### src/rtl/zero_pad_block_if.sv
// AXI-Stream style handshake bundle shared by the sample source, the
// zero-pad block and the FFT input.
interface AXIS_intf #(
  parameter int DW = 16
) ();
  logic [DW-1:0] tdata;
  logic          tvalid;
  logic          tready;

  modport Master (
    output tdata,
    output tvalid,
    input  tready
  );

  modport Slave (
    input  tdata,
    input  tvalid,
    output tready
  );
endinterface

### src/rtl/zero_pad_block.sv
// Input-side framing for the fast correlator: forwards the first N samples
// of a frame unchanged, then appends zeros until exactly NFFT beats have
// left the block.
//
// state | meaning
// ------+--------------------------------------------------------------
// IDLE  | waiting for start; both stream sides idle, counter held at 0
// PASS  | combinational pass-through of the first n_reg input samples
// PAD   | upstream held off, zero beats emitted up to beat NFFT-1
module zero_pad_block #(
  parameter int NFFT = 256
) (
  input  logic        aclk,
  input  logic        aresetn,
  input  logic [12:0] N,
  input  logic        start,
  output logic        busy,
  output logic        done,
  output logic        out_last,
  AXIS_intf.Slave     indata,
  AXIS_intf.Master    outdata
);

  // 14-bit arithmetic so NFFT=8192 and its last index fit without wrapping.
  localparam logic [13:0] NFFT_W    = 14'(NFFT);
  localparam logic [13:0] LAST_BEAT = 14'(NFFT - 1);

  typedef enum logic [1:0] {
    IDLE = 2'd0,
    PASS = 2'd1,
    PAD  = 2'd2
  } state_t;

  state_t      state;
  state_t      state_nxt;
  logic [13:0] counter;
  logic [13:0] counter_nxt;
  logic [13:0] n_reg;
  logic [13:0] n_reg_nxt;
  logic [13:0] n_ext;
  logic [13:0] n_clamp;
  logic        out_valid;
  logic        in_ready;
  logic        fire;

  assign n_ext   = {1'b0, N};
  assign n_clamp = (n_ext > NFFT_W) ? NFFT_W : n_ext;

  assign fire     = out_valid & outdata.tready;
  assign busy     = (state != IDLE);
  assign out_last = busy & (counter == LAST_BEAT);
  assign done     = fire & out_last;

  assign outdata.tvalid = out_valid;
  assign indata.tready  = in_ready;

  // Stream steering: pass-through in PASS, zero source in PAD, quiet in IDLE.
  always_comb begin
    out_valid     = 1'b0;
    in_ready      = 1'b0;
    outdata.tdata = '0;
    case (state)
      PASS: begin
        out_valid     = indata.tvalid;
        in_ready      = outdata.tready;
        outdata.tdata = indata.tdata;
      end
      PAD: begin
        out_valid = 1'b1;
      end
      default: begin
        out_valid = 1'b0;
      end
    endcase
  end

  // Next-state, beat counter and frame length capture.
  always_comb begin
    state_nxt   = state;
    counter_nxt = counter;
    n_reg_nxt   = n_reg;
    case (state)
      IDLE: begin
        counter_nxt = '0;
        if (start) begin
          n_reg_nxt = n_clamp;
          state_nxt = (n_clamp != 14'd0) ? PASS : PAD;
        end
      end
      PASS: begin
        if (fire) begin
          counter_nxt = counter + 14'd1;
          if (counter == (n_reg - 14'd1)) begin
            // A full-length frame has no tail: the last sample is the last beat.
            if (n_reg == NFFT_W) begin
              state_nxt   = IDLE;
              counter_nxt = '0;
            end else begin
              state_nxt = PAD;
            end
          end
        end
      end
      PAD: begin
        if (fire) begin
          if (counter == LAST_BEAT) begin
            state_nxt   = IDLE;
            counter_nxt = '0;
          end else begin
            counter_nxt = counter + 14'd1;
          end
        end
      end
      default: begin
        state_nxt   = IDLE;
        counter_nxt = '0;
      end
    endcase
  end

  // State register with synchronous active-low reset; reset aborts a frame.
  always_ff @(posedge aclk) begin
    if (!aresetn) begin
      state   <= IDLE;
      counter <= '0;
      n_reg   <= '0;
    end else begin
      state   <= state_nxt;
      counter <= counter_nxt;
      n_reg   <= n_reg_nxt;
    end
  end

endmodule

### src/flat_wrapper.sv
// flat-port wrapper written by rule: the top's interface ports become plain ports
module zero_pad_block_flat 
#(
  parameter int NFFT = 256
)
  (aclk, aresetn, N, start, busy, done, out_last, indata_tdata, indata_tvalid, indata_tready, outdata_tdata, outdata_tvalid, outdata_tready);
  AXIS_intf #(.DW(16)) indata_i ();
  AXIS_intf #(.DW(16)) outdata_i ();
  input  logic aclk;
  input  logic aresetn;
  input  logic [12:0] N;
  input  logic start;
  output logic busy;
  output logic done;
  output logic out_last;
  input wire logic [$bits(indata_i.tdata)-1:0] indata_tdata;
  input wire logic [$bits(indata_i.tvalid)-1:0] indata_tvalid;
  output wire logic [$bits(indata_i.tready)-1:0] indata_tready;
  output wire logic [$bits(outdata_i.tdata)-1:0] outdata_tdata;
  output wire logic [$bits(outdata_i.tvalid)-1:0] outdata_tvalid;
  input wire logic [$bits(outdata_i.tready)-1:0] outdata_tready;
  assign indata_i.tdata = indata_tdata;
  assign indata_i.tvalid = indata_tvalid;
  assign indata_tready = indata_i.tready;
  assign outdata_tdata = outdata_i.tdata;
  assign outdata_tvalid = outdata_i.tvalid;
  assign outdata_i.tready = outdata_tready;
  zero_pad_block #(.NFFT(NFFT)) u_core (.aclk(aclk), .aresetn(aresetn), .N(N), .start(start), .busy(busy), .done(done), .out_last(out_last), .indata(indata_i), .outdata(outdata_i));
endmodule
### config.mk
export PLATFORM = asap7
export DESIGN_NAME = zero_pad_block_flat
export DESIGN_NICKNAME = d
export VERILOG_FILES = /design/src/rtl/zero_pad_block_if.sv /design/src/rtl/zero_pad_block.sv /design/src/flat_wrapper.sv
export SDC_FILE = /design/constraint.sdc
export NUM_CORES = 1
export LEC_CHECK = 0
export BUFFER_PORTS_ARGS = -buffer_cell BUFx2_ASAP7_75t_R
export CELL_PAD_IN_SITES_DETAIL_PLACEMENT = 0
export CELL_PAD_IN_SITES_GLOBAL_PLACEMENT = 1
export CORE_MARGIN = 2
export CORE_UTILIZATION = 25
export CORNER = TC
export DETAILED_ROUTE_END_ITERATION = 8
export PLACE_DENSITY_LB_ADDON = 0.2
export SLEW_MARGIN = 20
export SYNTH_ARGS = -nofsm -noshare
export SYNTH_HDL_FRONTEND = slang
export SYNTH_SLANG_ARGS = --single-unit
### constraint.sdc
# times in ps, capacitances in fF
create_clock -name aclk -period 460 [get_ports aclk]
set_input_delay 23 -clock aclk [delete_from_list [all_inputs] [get_ports aclk]]
set_output_delay 23 -clock aclk [all_outputs]
set_load 0.5 [all_outputs]
==> results.txt, run 1 <==
The flow ran to the end, and the final reports show no timing, DRC or antenna violations. The register with the most flip-flops in the layout has 14 of them. The number of library cell types mapped by synthesis came out at 32. The min-delay analysis places its worst path in the category in2reg.

After floorplanning, the core was sized to cover 101 um2. Dividing the detail-routed wire length by the instance count gives 1.86 um. The logs give 348 for the count of non-filler cells in the finished layout and 0 for the max-slew violation count. Gates resized during post-CTS repair numbered 0.

The proportion of layout cells with a drive suffix above 1 is 0.453, and the level count of the clock H-tree is 1. After global routing the overflow that remains totals 0. The share of the cycle needed by the critical path after routing came out at 0.790. In this run the critical register-to-register path is launched from u_core.counter[2]. TritonCTS built the clock tree. In the final layout, flip-flops and latches occupy 7.29 um2. The logs give 3 for the number of buffers inserted during clock tree synthesis and 0.280 for the sequential element share of the synthesized area. The worst IR drop on VDD is 0.00133 V, and the worst reg-to-reg path cell count is 6. The tools report the worst-case register-to-register setup slack as 96 ps.

Entering global routing, the biggest net connects 23 pins. Setup repair after global routing left no endpoint under its margin. Setup violations remaining at the end of the flow were counted as 0. For the fmax, the log shows 2750 MHz.

For the total vias in the final route, the log shows 2127. The launching element type of the critical path is a flip-flop. The number of vias per cell after detailed routing is 6.11. The overall power of the completed layout came out at 158 uW. The repair_antennas step left the layout with diodes totalling 0. The sum of net half-perimeters after detailed placement came out at 534 um. The source of the critical timing path is u_core.counter[2].

The shortest period the worst path allows was 364 ps. Summed over all cells, the static leakage comes to 31.4 nW. When the netlist entered floorplanning its net count stood at 248. The clock transition time at the flip-flop clock pins of the worst setup and hold paths is 49 ps, and the area of the mapped netlist is 26.1 um2.

The worst setup path is captured at a flip-flop. The maximum buffer depth of the clock tree was 2; the largest fanout on the critical path was 5. The global-route usage over all layers is 0.0384.

The fraction of synthesis flops using an asynchronous set or reset pin was 0; the total power divided by cell area was 4790 nW/um2. The synthesized area per cell was 0.122 um2. The floorplan step set the die width to 14.2 um.

The tools report the gate count after technology mapping as 214. At the pin with the least slew margin, the transition time is 92.4 ps. The total number of nets in the final design came out at 309. By area the synthesized netlist is led by DFFHQNx1_ASAP7_75t_R 28%, AND3x1_ASAP7_75t_R 11%, XNOR2x2_ASAP7_75t_R 7.4%. The tools report the clock net sink count as 25.

At the later pin of the worst-skew pair, clock insertion delay measures 53 ps. The logs give 2 for the number of search-and-repair iterations in the first detailed-routing pass and 0 for the count of antenna-violating nets left after detailed routing. The area enclosed by the die boundary came out at 202 um2. The global-route wire length before repair is 1010 um.

The final estimated routing congestion in global placement is 0.542, and the final number of hold-violating endpoints is 0. Across the run, the number of max-cap violations was 0. Data arrives at the worst endpoint at 411 ps.

Counting tap cells, the placed design contains a total of 336 instances. In this run the worst setup path terminates at u_core.counter[13]. The layout has 528 filler cells.

Wires add up to 649 um. The kind of critical path is reg2reg. The final core area utilization is 0.324, and the layout overhead on the synthesized area is 26.2%.

The tools report the number of placement rows as 37. The setup total negative slack is 0 ps. The number of synthesized register bits is 25.

Endpoint of the worst register-to-register path: u_core.counter[13]. The area share of the largest cell type after synthesis was 0.280. The worst slew margin relative to its limit came out at 0.711. The count of routing violations after the opening detailed-route iteration is 27, and the largest clock skew in the final design is 6.28 ps. The tools report the count of synthesis-stage warnings from yosys as 1. The effective utilization at floorplan was 0.257; the worst hold margin was 5.93 ps.

The required arrival time at the worst endpoint was 508 ps. Prevailing post-synth register cell: DFFHQNx1_ASAP7_75t_R. The vertical extent of the die is 14.2 um. The tools report the via count of the first global-routing pass as 1967.

The post-route DRC violation count was 0. In the final layout, the multi-input gates occupy 17.0 um2. DFFHQNx1_ASAP7_75t_R takes more of the synthesized area than any other cell. The tree is rooted in a BUFx2_ASAP7_75t_R. Number of buffers inserted by port buffering: 54. During I/O placement, the number of pins put on the boundary was 55.
logic make-up after synthesis:
logic type / synth area share
AOI/OAI and AO/OA: 0.194
and+or+nand+nor: 0.359
DFF: 0.280
xor gates and xnor gates: 0.0984
buffers and inverters: 0.0694
layout by cell type, fill, tap and decap left out, types with 2 or more instances in the layout:
cell type	n
AND5x1_ASAP7_75t_R	2
AND3x2_ASAP7_75t_R	2
XNOR2x2_ASAP7_75t_R	12
AOI211x1_ASAP7_75t_R	2
NAND3x1_ASAP7_75t_R	2
AOI21x1_ASAP7_75t_R	3
OR3x1_ASAP7_75t_R	7
BUFx3_ASAP7_75t_R	2
NOR3x1_ASAP7_75t_R	2
OA21x2_ASAP7_75t_R	7
OR5x1_ASAP7_75t_R	3
OAI21x1_ASAP7_75t_R	7
OR2x2_ASAP7_75t_R	4
OA211x2_ASAP7_75t_R	4
AND2x2_ASAP7_75t_R	18
AND4x1_ASAP7_75t_R	5
BUFx2_ASAP7_75t_R	65
AO22x1_ASAP7_75t_R	9
OR5x2_ASAP7_75t_R	2
DFFHQNx1_ASAP7_75t_R	25
AND3x1_ASAP7_75t_R	32
NOR2x1_ASAP7_75t_R	5
AO21x1_ASAP7_75t_R	9
OR4x1_ASAP7_75t_R	7
XOR2x2_ASAP7_75t_R	4
INVx1_ASAP7_75t_R	23
NAND2x1_ASAP7_75t_R	6
cell type report:
class | instances | area share
Sequential cell | 25 | 0.222
Inverter | 24 | 0.0341
Multi-Input combinational cell | 157 | 0.516
Tap cell | 74 | 0.0656
Timing Repair Buffer | 64 | 0.143
Clock buffer | 4 | 0.0199
what timing repair did:
item,4_1_cts,5_1_grt
endpoints found under the hold margin,8,0
setup buffers,0,0
hold buffers,8,0
critical path, cell delays in order, from the launching register on:
cell and delay (ps):
DFFHQNx1_ASAP7_75t_R 76, OR4x1_ASAP7_75t_R 52, OR5x1_ASAP7_75t_R 60, OR5x2_ASAP7_75t_R 67, OR4x1_ASAP7_75t_R 46, XOR2x2_ASAP7_75t_R 37, AND2x4_ASAP7_75t_R 18
worst min path at each step:
stage                 start                 to  slack (ps)  cells after the start
finish              aresetn    u_core.state[0]           6                      2
global route        aresetn    u_core.state[0]           6                      2
CTS                 aresetn    u_core.state[0]           6                      2
detailed placement     N[1]    u_core.n_reg[1]          65                      3
global placement       N[1]    u_core.n_reg[1]          65                      3
floorplan           aresetn  u_core.counter[0]          41                      2
stage by stage:
stage	setup WS [ps]	instance area (um2)
floorplan	113	26.1
global placement	103	31.7
CTS	96.4	32.9
global route	85.8	32.9
finish	96.5	32.9
detailed placement	101	31.7
layer usage:
metal	part of all wire	track usage	vias to the layer above	wire length [um]
M6	0	0	0	0
M3	0.44	0.0728	94	285
M1	-	-	879	-
M5	0.074	0.0140	0	48
M4	0.057	0.0105	40	37
M2	0.43	0.0897	1114	278
M7	0	0	-	0
synthesized netlist by cell type, types with 6 or more instances:
library cell,number
AND3x1_ASAP7_75t_R,32
DFFHQNx1_ASAP7_75t_R,25
INVx1_ASAP7_75t_R,23
AND2x2_ASAP7_75t_R,18
XNOR2x2_ASAP7_75t_R,12
AO21x1_ASAP7_75t_R,9
AO22x1_ASAP7_75t_R,9
OA21x2_ASAP7_75t_R,7
OAI21x1_ASAP7_75t_R,7
OR3x1_ASAP7_75t_R,7
OR4x1_ASAP7_75t_R,7
NAND2x1_ASAP7_75t_R,6
where the power goes:
| part | switching, mW | internal (mW) | total [mW] |
|---|---|---|---|
| sequential | 0.00268 | 0.0655 | 0.0682 |
| combinational | 0.0183 | 0.0211 | 0.0394 |
| clock | 0.0216 | 0.0283 | 0.0499 |
No activity file was read; power rests on OpenSTA's default activity.
==> inputs of run 2 (changes only) <==
==> constraint.sdc (replaced) <==
# times in ps, capacitances in fF
create_clock -name aclk -period 370 [get_ports aclk]
set_input_delay 18.5 -clock aclk [delete_from_list [all_inputs] [get_ports aclk]]
set_output_delay 18.5 -clock aclk [all_outputs]
set_load 0.5 [all_outputs]
==> run 2 against run 1 <==
Net effect: sequential power is 24% higher; routed wire length is 1.5% higher; sequential share of layout area is 0.19 points lower; hold slack better by 1.2 ps; non-clock buffer count is 6 higher; worst setup slack worse by 73 ps; combinational power is 29% higher; flip-flop and latch count stayed put; largest cell class unchanged; clock power is 10% lower.
==> results.txt, run 2 (synthesis results as in run 1) <==
The tools report the launching element type of the critical path as a flip-flop. The number of failing setup endpoints in the final timing report is 0 (unchanged), and the setup total negative slack is 0 ps (unchanged). The maximum buffer depth of the clock tree was 2 (unchanged). The critical path is of the reg2reg type.

The routed wire length is 659 um (+1.5%), and the clock transition time at the flip-flop clock pins of the worst setup and hold paths is 45 ps (-4 ps). Total core area: 101 um2 (unchanged). The run finished with clean final reports. The total power divided by cell area was 5420 nW/um2 (+13%); the routing usage on M4 was 0.0125 (+0.00199). The run gives 23.2 ps (-73.3 ps) as the worst-case setup margin in the final layout. The number of buffers inserted by port buffering came out at 54 (unchanged). The class of the tightest hold or removal check is in2reg.

The worst IR drop on VDD is 0.00122 V (-8.5%), and the width of the chip is 14.2 um (unchanged). The largest fanout on the critical path came out at 5 (unchanged). The detail-routed net length per standard cell came out at 1.86 um (-0.18%).

On the critical path the largest part of the delay comes from simple AND/OR/NAND/NOR gates. The logs give 52 ps (-2 ps) for the clock latency on the worst-skew pair and 0.0380 (-0.000387) for the global-route usage over all layers. Compared with the post-synthesis result, the final layout area differs by 27.3%. The number of flip-flops under the largest register name was 14 (unchanged). The buffers plus inverters on the worst setup path was 0 (unchanged).

Setup repair after global routing left no endpoint under its margin. Cell with the largest stage delay on the worst path: OR5x2_ASAP7_75t_R. For the number of gates resized after CTS, the log shows 0 (unchanged). For the global routing M2 resource utilization, the log shows 0.0885 (-0.00114).

The tools report the root cell of the clock tree as BUFx2_ASAP7_75t_R. The peak-usage layer in the global routing report was M2. The number of setup buffers added after CTS was 0 (unchanged). Post-placement setup slack: 27.5 ps (-73.4 ps). By instance count, the cell type seen most on the critical path is OR4x1_ASAP7_75t_R.

The total vias in the final route is 2158 (+1.5%). The final number of hold-violating endpoints came out at 0 (unchanged). The logs give 37 (unchanged) for the number of placement rows and 315 (+1.9%) for the total number of nets in the final design. The sequential cell area in the final layout was 7.29 um2 (unchanged). The run gives 0.746 (+0.0353) as the worst slew margin relative to its limit. The slew of the pin with the lowest slew margin was 81.1 ps (-11.3 ps). The largest clock skew in the final design was 5.11 ps (-1.17 ps). The max-slew violation count came out at 0 (unchanged). The vertical extent of the die came out at 14.2 um (unchanged). Largest net degree at the start of global routing: 23 (unchanged). The leakage power summed over all cells was 32.1 nW (+2.3%); the number of buffers inserted during clock tree synthesis was 3 (unchanged).

TritonCTS built the clock tree. The tools report the final estimated routing congestion in global placement as 0.528 (-2.6%). Share of the cycle needed by the critical path after routing: 0.937 (+0.147). The proportion of layout cells with a drive suffix above 1 came out at 0.464 (+0.0117). The sum of net half-perimeters after detailed placement is 541 um (+1.4%). Shortest period the worst path allows: 347 ps (-16.7 ps). The endpoint kind of the worst setup timing path was a flip-flop.

Leaving out fill and tap cells, the most frequent cell in the layout is BUFx2_ASAP7_75t_R. Footprint of the multi-input gates: 17.0 um2 (unchanged). The clock net sink count is 25 (unchanged), and the M3 usage in global routing is 0.0696 (-0.00317). Traced cell by cell, the critical path runs through OR4x1 -> OR5x1 -> OR5x2 -> OR4x1 -> XOR2x2 -> AND2x4. The logs give 415 ps (-93 ps) for the required arrival time at the worst endpoint and 39 (+44%) for the count of routing violations after the opening detailed-route iteration. The logs give 55 (unchanged) for the I/O pin count and 392 ps (-19 ps) for the data arrival at the endpoint of the critical path. The tools report the number of search-and-repair iterations in the first detailed-routing pass as 4 (+2). The global-route wire length before repair is 1000 um (-1.4%), and the number of vias per cell after detailed routing is 6.10 (-0.26%). The post-route DRC violation count was 0 (unchanged); the count of antenna-violating nets left after detailed routing was 0 (unchanged).

The final core area utilization is 0.327 (+0.00288), and the stage delay of the slowest cell on the critical path is 67 ps (-9 ps). Area enclosed by the die boundary: 202 um2 (unchanged). The via count of the first global-routing pass came out at 1951 (-0.81%). The library cells used most frequently in the layout, excluding fill and tap cells, are 65 x BUFx2_ASAP7_75t_R, 32 x AND3x1_ASAP7_75t_R, 25 x DFFHQNx1_ASAP7_75t_R.

The tools report the antenna diode count as 0 (unchanged). The number of inserted filler cells in the final layout was 508 (-3.8%); the effective utilization at floorplan was 0.257 (unchanged). The fmax is 2880 MHz (+4.8%). The logs give 0 (unchanged) for the sum of overflow across all layers after global routing and 0 (unchanged) for the number of maximum-capacitance violations. The level count of the clock H-tree is 1 (unchanged).
==> run 2: cell types whose count changed in the layout (fill, tap and decap cells not counted) <==
| cell | previous run | this run |
|---|---|---|
| BUFx10_ASAP7_75t_R | 0 | 1 |
| BUFx3_ASAP7_75t_R | 2 | 8 |
| BUFx24_ASAP7_75t_R | 1 | 0 |
==> run 2: worst paths after layout <==
| path | startpoint | endpoint | slack [ps] | cells past startpoint |
|---|---|---|---|---|
| min reg2reg | u_core.counter[2] | u_core.counter[2] | 76 | 2 |
| min | aresetn | u_core.state[0] | 7 | 2 |
| max | u_core.counter[3] | u_core.counter[13] | 23 | 6 |
| max reg2reg | u_core.counter[3] | u_core.counter[13] | 23 | 6 |
==> run 2: repair_timing <==
item / 4_1_cts / 5_1_grt
hold buffers: 8 / 0
setup endpoints to repair: 0 / 0
hold endpoints to repair: 8 / 0
==> run 2: report_power, final <==
group          switching (mW)  leakage (nW)  internal, mW  total [mW]
Combinational          0.0237          26.1        0.0272      0.0509
Sequential            0.00282          5.49        0.0815      0.0843
Clock                  0.0250         0.512        0.0198      0.0448
==> run 2: final cells by class <==
class,instances,area share
multi-input combinational,157,0.511
sequential,25,0.220
timing repair buffer,70,0.157
tap,74,0.0650
inverter,24,0.0338
clock buffer,4,0.0127
==> run 2: metrics by stage <==
stage               area (um2)  instances  hold slack [ps]  power (mW)
floorplan                 26.1        214             36.0       0.121
global placement          32.2        342             60.0       0.138
detailed placement        32.2        342             60.3       0.139
CTS                       33.2        354             7.23       0.182
global route              33.2        354             5.75       0.188
finish                    33.2        354             7.12       0.180
==> run 2: worst register-to-register path, delay by kind of cell (launching register included) <==
family | cells | stage delay [ps]
AND/OR/NAND/NOR | 5 | 242
flip-flops | 1 | 62
XOR/XNOR | 1 | 37
==> run 2: metal layers <==
layer / wire length [um] / vias to the layer above
M1: - / 891
M2: 276 / 1136
M3: 283 / 92
M4: 45 / 39
M5: 52 / 0
M6: 0 / 0
M7: 0 / -
==> inputs of run 3 (changes only) <==
==> constraint.sdc (replaced) <==
# times in ps, capacitances in fF
create_clock -name aclk -period 407 [get_ports aclk]
set_input_delay 20.35 -clock aclk [delete_from_list [all_inputs] [get_ports aclk]]
set_output_delay 20.35 -clock aclk [all_outputs]
set_load 0.5 [all_outputs]
==> run 3 against run 2 <==
Net effect: routed wire length decreased by 1.5%; clock power grew 27%; power is 0.89% lower; worst setup slack better by 20 ps; global-route usage hardly changed; core utilization down 0.29 points; flip-flop and latch count did not move; largest power group unchanged.
==> results.txt, run 3 (synthesis results as in run 1) <==
The flow ran to the end, and the final reports show no timing, DRC or antenna violations. The final number of hold-violating endpoints was 0 (unchanged); the number of instances in the placed design was 336 (-1.8%). The count of antenna-violating nets left after detailed routing is 0 (unchanged). The slew of the pin with the lowest slew margin works out to 94.1 ps (+13.0 ps).

The setup total negative slack is 0 ps (unchanged). The startpoint identified for the worst register-to-register timing path is u_core.counter[2]. The register share of total power was 0.432 (-0.036). Routed wire length: 649 um (-1.5%). The total vias in the final route was 2122 (-1.7%).

The level count of the clock H-tree is 1 (unchanged), and the leakage power summed over all cells is 31.4 nW (-2.2%). Number of buffers inserted by port buffering: 54 (unchanged). The tightest min-delay check is of the in2reg type. The number of placement rows came out at 37 (unchanged).

The logs give 0.257 (unchanged) for the effective utilization at floorplan and 2 (unchanged) for the maximum buffer depth of the clock tree. The total power divided by cell area works out to 5420 nW/um2 (about the same). The number of buffers inserted during clock tree synthesis was 3 (unchanged); the max-slew violation count was 0 (unchanged). The required arrival time at the worst endpoint is 455 ps (+40 ps), and the global-route wire length before repair is 992 um (-0.80%).

For the placed instance area, the log shows 31.7 um2 (-1.6%). The data arrival at the endpoint of the critical path came out at 412 ps (+20 ps). The internal power was 130 uW (+1.1%). The largest clock skew in the final design is 5.96 ps (+0.855 ps), and the cell area after layout is 32.9 um2 (-0.88%). TritonCTS built the clock tree. For the I/O pin count, the log shows 55 (unchanged).

The root cell of the clock tree was BUFx2_ASAP7_75t_R. The share of the cycle needed by the critical path after routing was 0.895 (-0.0424). Number of maximum-capacitance violations: 0 (unchanged).

For the routed length on M4, the log shows 44 um (-2.2%). The tools report the sum of overflow across all layers after global routing as 0 (unchanged). The critical path starts at u_core.counter[2]. The fraction of power consumed by the clock network came out at 0.318 (+0.069).

The clock net sink count was 25 (unchanged); the final estimated routing congestion in global placement was 0.542 (+2.7%). The post-route DRC violation count is 0 (unchanged). The count of routing violations after the opening detailed-route iteration is 44 (+13%).

Power dissipated by switching net loads: 48.4 uW (-6.0%). The total number of nets in the final design is 309 (-1.9%), and the largest fanout on the critical path is 5 (unchanged). The area growth from synthesis to layout is 26.2%. The detailed-routing wirelength on M2 is 264 um (-4.3%). The endpoint kind of the worst setup timing path was a flip-flop.

Number of vias per cell after detailed routing: 6.10 (about the same). The width of the chip was 14.2 um (unchanged). Area enclosed by the die boundary: 202 um2 (unchanged).

The final core area utilization is 0.324 (-0.00288). The worst IR drop on VDD is 0.00163 V (+34%). The worst hold path begins at aresetn. Number of search-and-repair iterations in the first detailed-routing pass: 4 (unchanged). Launching element type of the critical path: a flip-flop. The largest net degree at the start of global routing was 23 (unchanged); the shortest period the worst path allows was 364 ps (+17.4 ps). For the total core area, the log shows 101 um2 (unchanged).

The tools report the antenna diode count as 0 (unchanged). The sequential cell area in the final layout is 7.29 um2 (unchanged). The leading cell type in the layout, fill and taps excluded is BUFx2_ASAP7_75t_R. The proportion of layout cells with a drive suffix above 1 works out to 0.453 (-0.0117).

The via count of the first global-routing pass is 1982 (+1.6%), and the sum of net half-perimeters after detailed placement is 537 um (-0.67%). The fmax was 2750 MHz (-4.8%); the detail-routed net length per standard cell was 1.86 um (+0.18%). The footprint of the multi-input gates was 17.0 um2 (unchanged). The number of failing setup endpoints in the final timing report is 0 (unchanged).

The vertical extent of the die came out at 14.2 um (unchanged). Setup repair after global routing left no endpoint under its margin. The worst-case setup margin in the final layout came out at 42.7 ps (+19.6 ps). The uppermost layer routed is M5. The run gives 0 (unchanged) as the number of gates resized after CTS. The switching part of the total was 0.272 (-0.0147). Total length of routed M3 wires: 292 um (+3.2%). For the global-route usage over all layers, the log shows 0.0379 (-0.000167). In the layout the commonest cells are 65 x BUFx2_ASAP7_75t_R, 32 x AND3x1_ASAP7_75t_R, 25 x DFFHQNx1_ASAP7_75t_R. The number of flip-flops under the largest register name is 14 (unchanged), and the post-placement setup slack is 47.9 ps (+20.5 ps).

The tools report the worst slew margin relative to its limit as 0.706 (-0.0405). The count of non-filler cells in the finished layout is 348 (-1.7%), and the clock latency on the worst-skew pair is 53 ps (+2 ps). The clock transition time at the flip-flop clock pins of the worst setup and hold paths works out to 49 ps (+4 ps). The setup path with the least slack is of type reg2reg. Number of inserted filler cells in the final layout: 513 (+0.98%). Combinational power share: 0.250 (-0.033).
-- run 3: changes by cell type in the layout (fill, tap and decap cells not counted) --
cell,before,now
BUFx3_ASAP7_75t_R,8,2
BUFx10_ASAP7_75t_R,1,0
BUFx24_ASAP7_75t_R,0,1
-- run 3: metal layers --
metal / GRT usage / vias to the layer above
M1: - / 879
M2: 0.0845 / 1108
M3: 0.0723 / 95
M4: 0.0131 / 40
M5: 0.0146 / 0
M6: 0 / 0
M7: 0 / -
-- run 3: power groups by stage --
stage / Combinational, mW / Sequential, mW / Clock [mW]
2_1_floorplan: 0.0302 / 0.0794 / 0
6_report: 0.0446 / 0.0771 / 0.0567
3_3_place_gp: 0.0443 / 0.0806 / 0
4_1_cts: 0.0454 / 0.0772 / 0.0583
5_1_grt: 0.0477 / 0.0774 / 0.0599
3_5_place_dp: 0.0440 / 0.0806 / 0
-- run 3: what timing repair did --
item	in CTS	in global routing
setup buffers	0	0
hold buffers	8	0
endpoints found under the hold margin	8	0
-- run 3: layout make-up --
cell class | instances | area share
tap | 74 | 0.0656
inverter | 24 | 0.0341
sequential | 25 | 0.222
timing repair buffer | 64 | 0.143
clock buffer | 4 | 0.0199
multi-input combinational | 157 | 0.516
-- run 3: path summary, 6_finish.rpt --
kind / endpoint / slack (ps) / cells after the start
max: u_core.counter[13] / 43 / 6
min: u_core.state[0] / 4 / 2
max reg2reg: u_core.counter[13] / 43 / 6
min reg2reg: u_core.counter[2] / 71 / 1
-- run 3: stage by stage --
stage / hold slack [ps] / power [mW]
floorplan: 37.9 / 0.110
global placement: 62.0 / 0.125
detailed placement: 62.0 / 0.125
CTS: 2.25 / 0.181
global route: 2.85 / 0.185
finish: 3.50 / 0.178
-- run 3: critical path, stage by stage (launching register included) --
cell,delay (ps)
DFFHQNx1_ASAP7_75t_R,76
OR4x1_ASAP7_75t_R,52
OR5x1_ASAP7_75t_R,61
OR5x2_ASAP7_75t_R,67
OR4x1_ASAP7_75t_R,46
XOR2x2_ASAP7_75t_R,37
AND2x4_ASAP7_75t_R,18
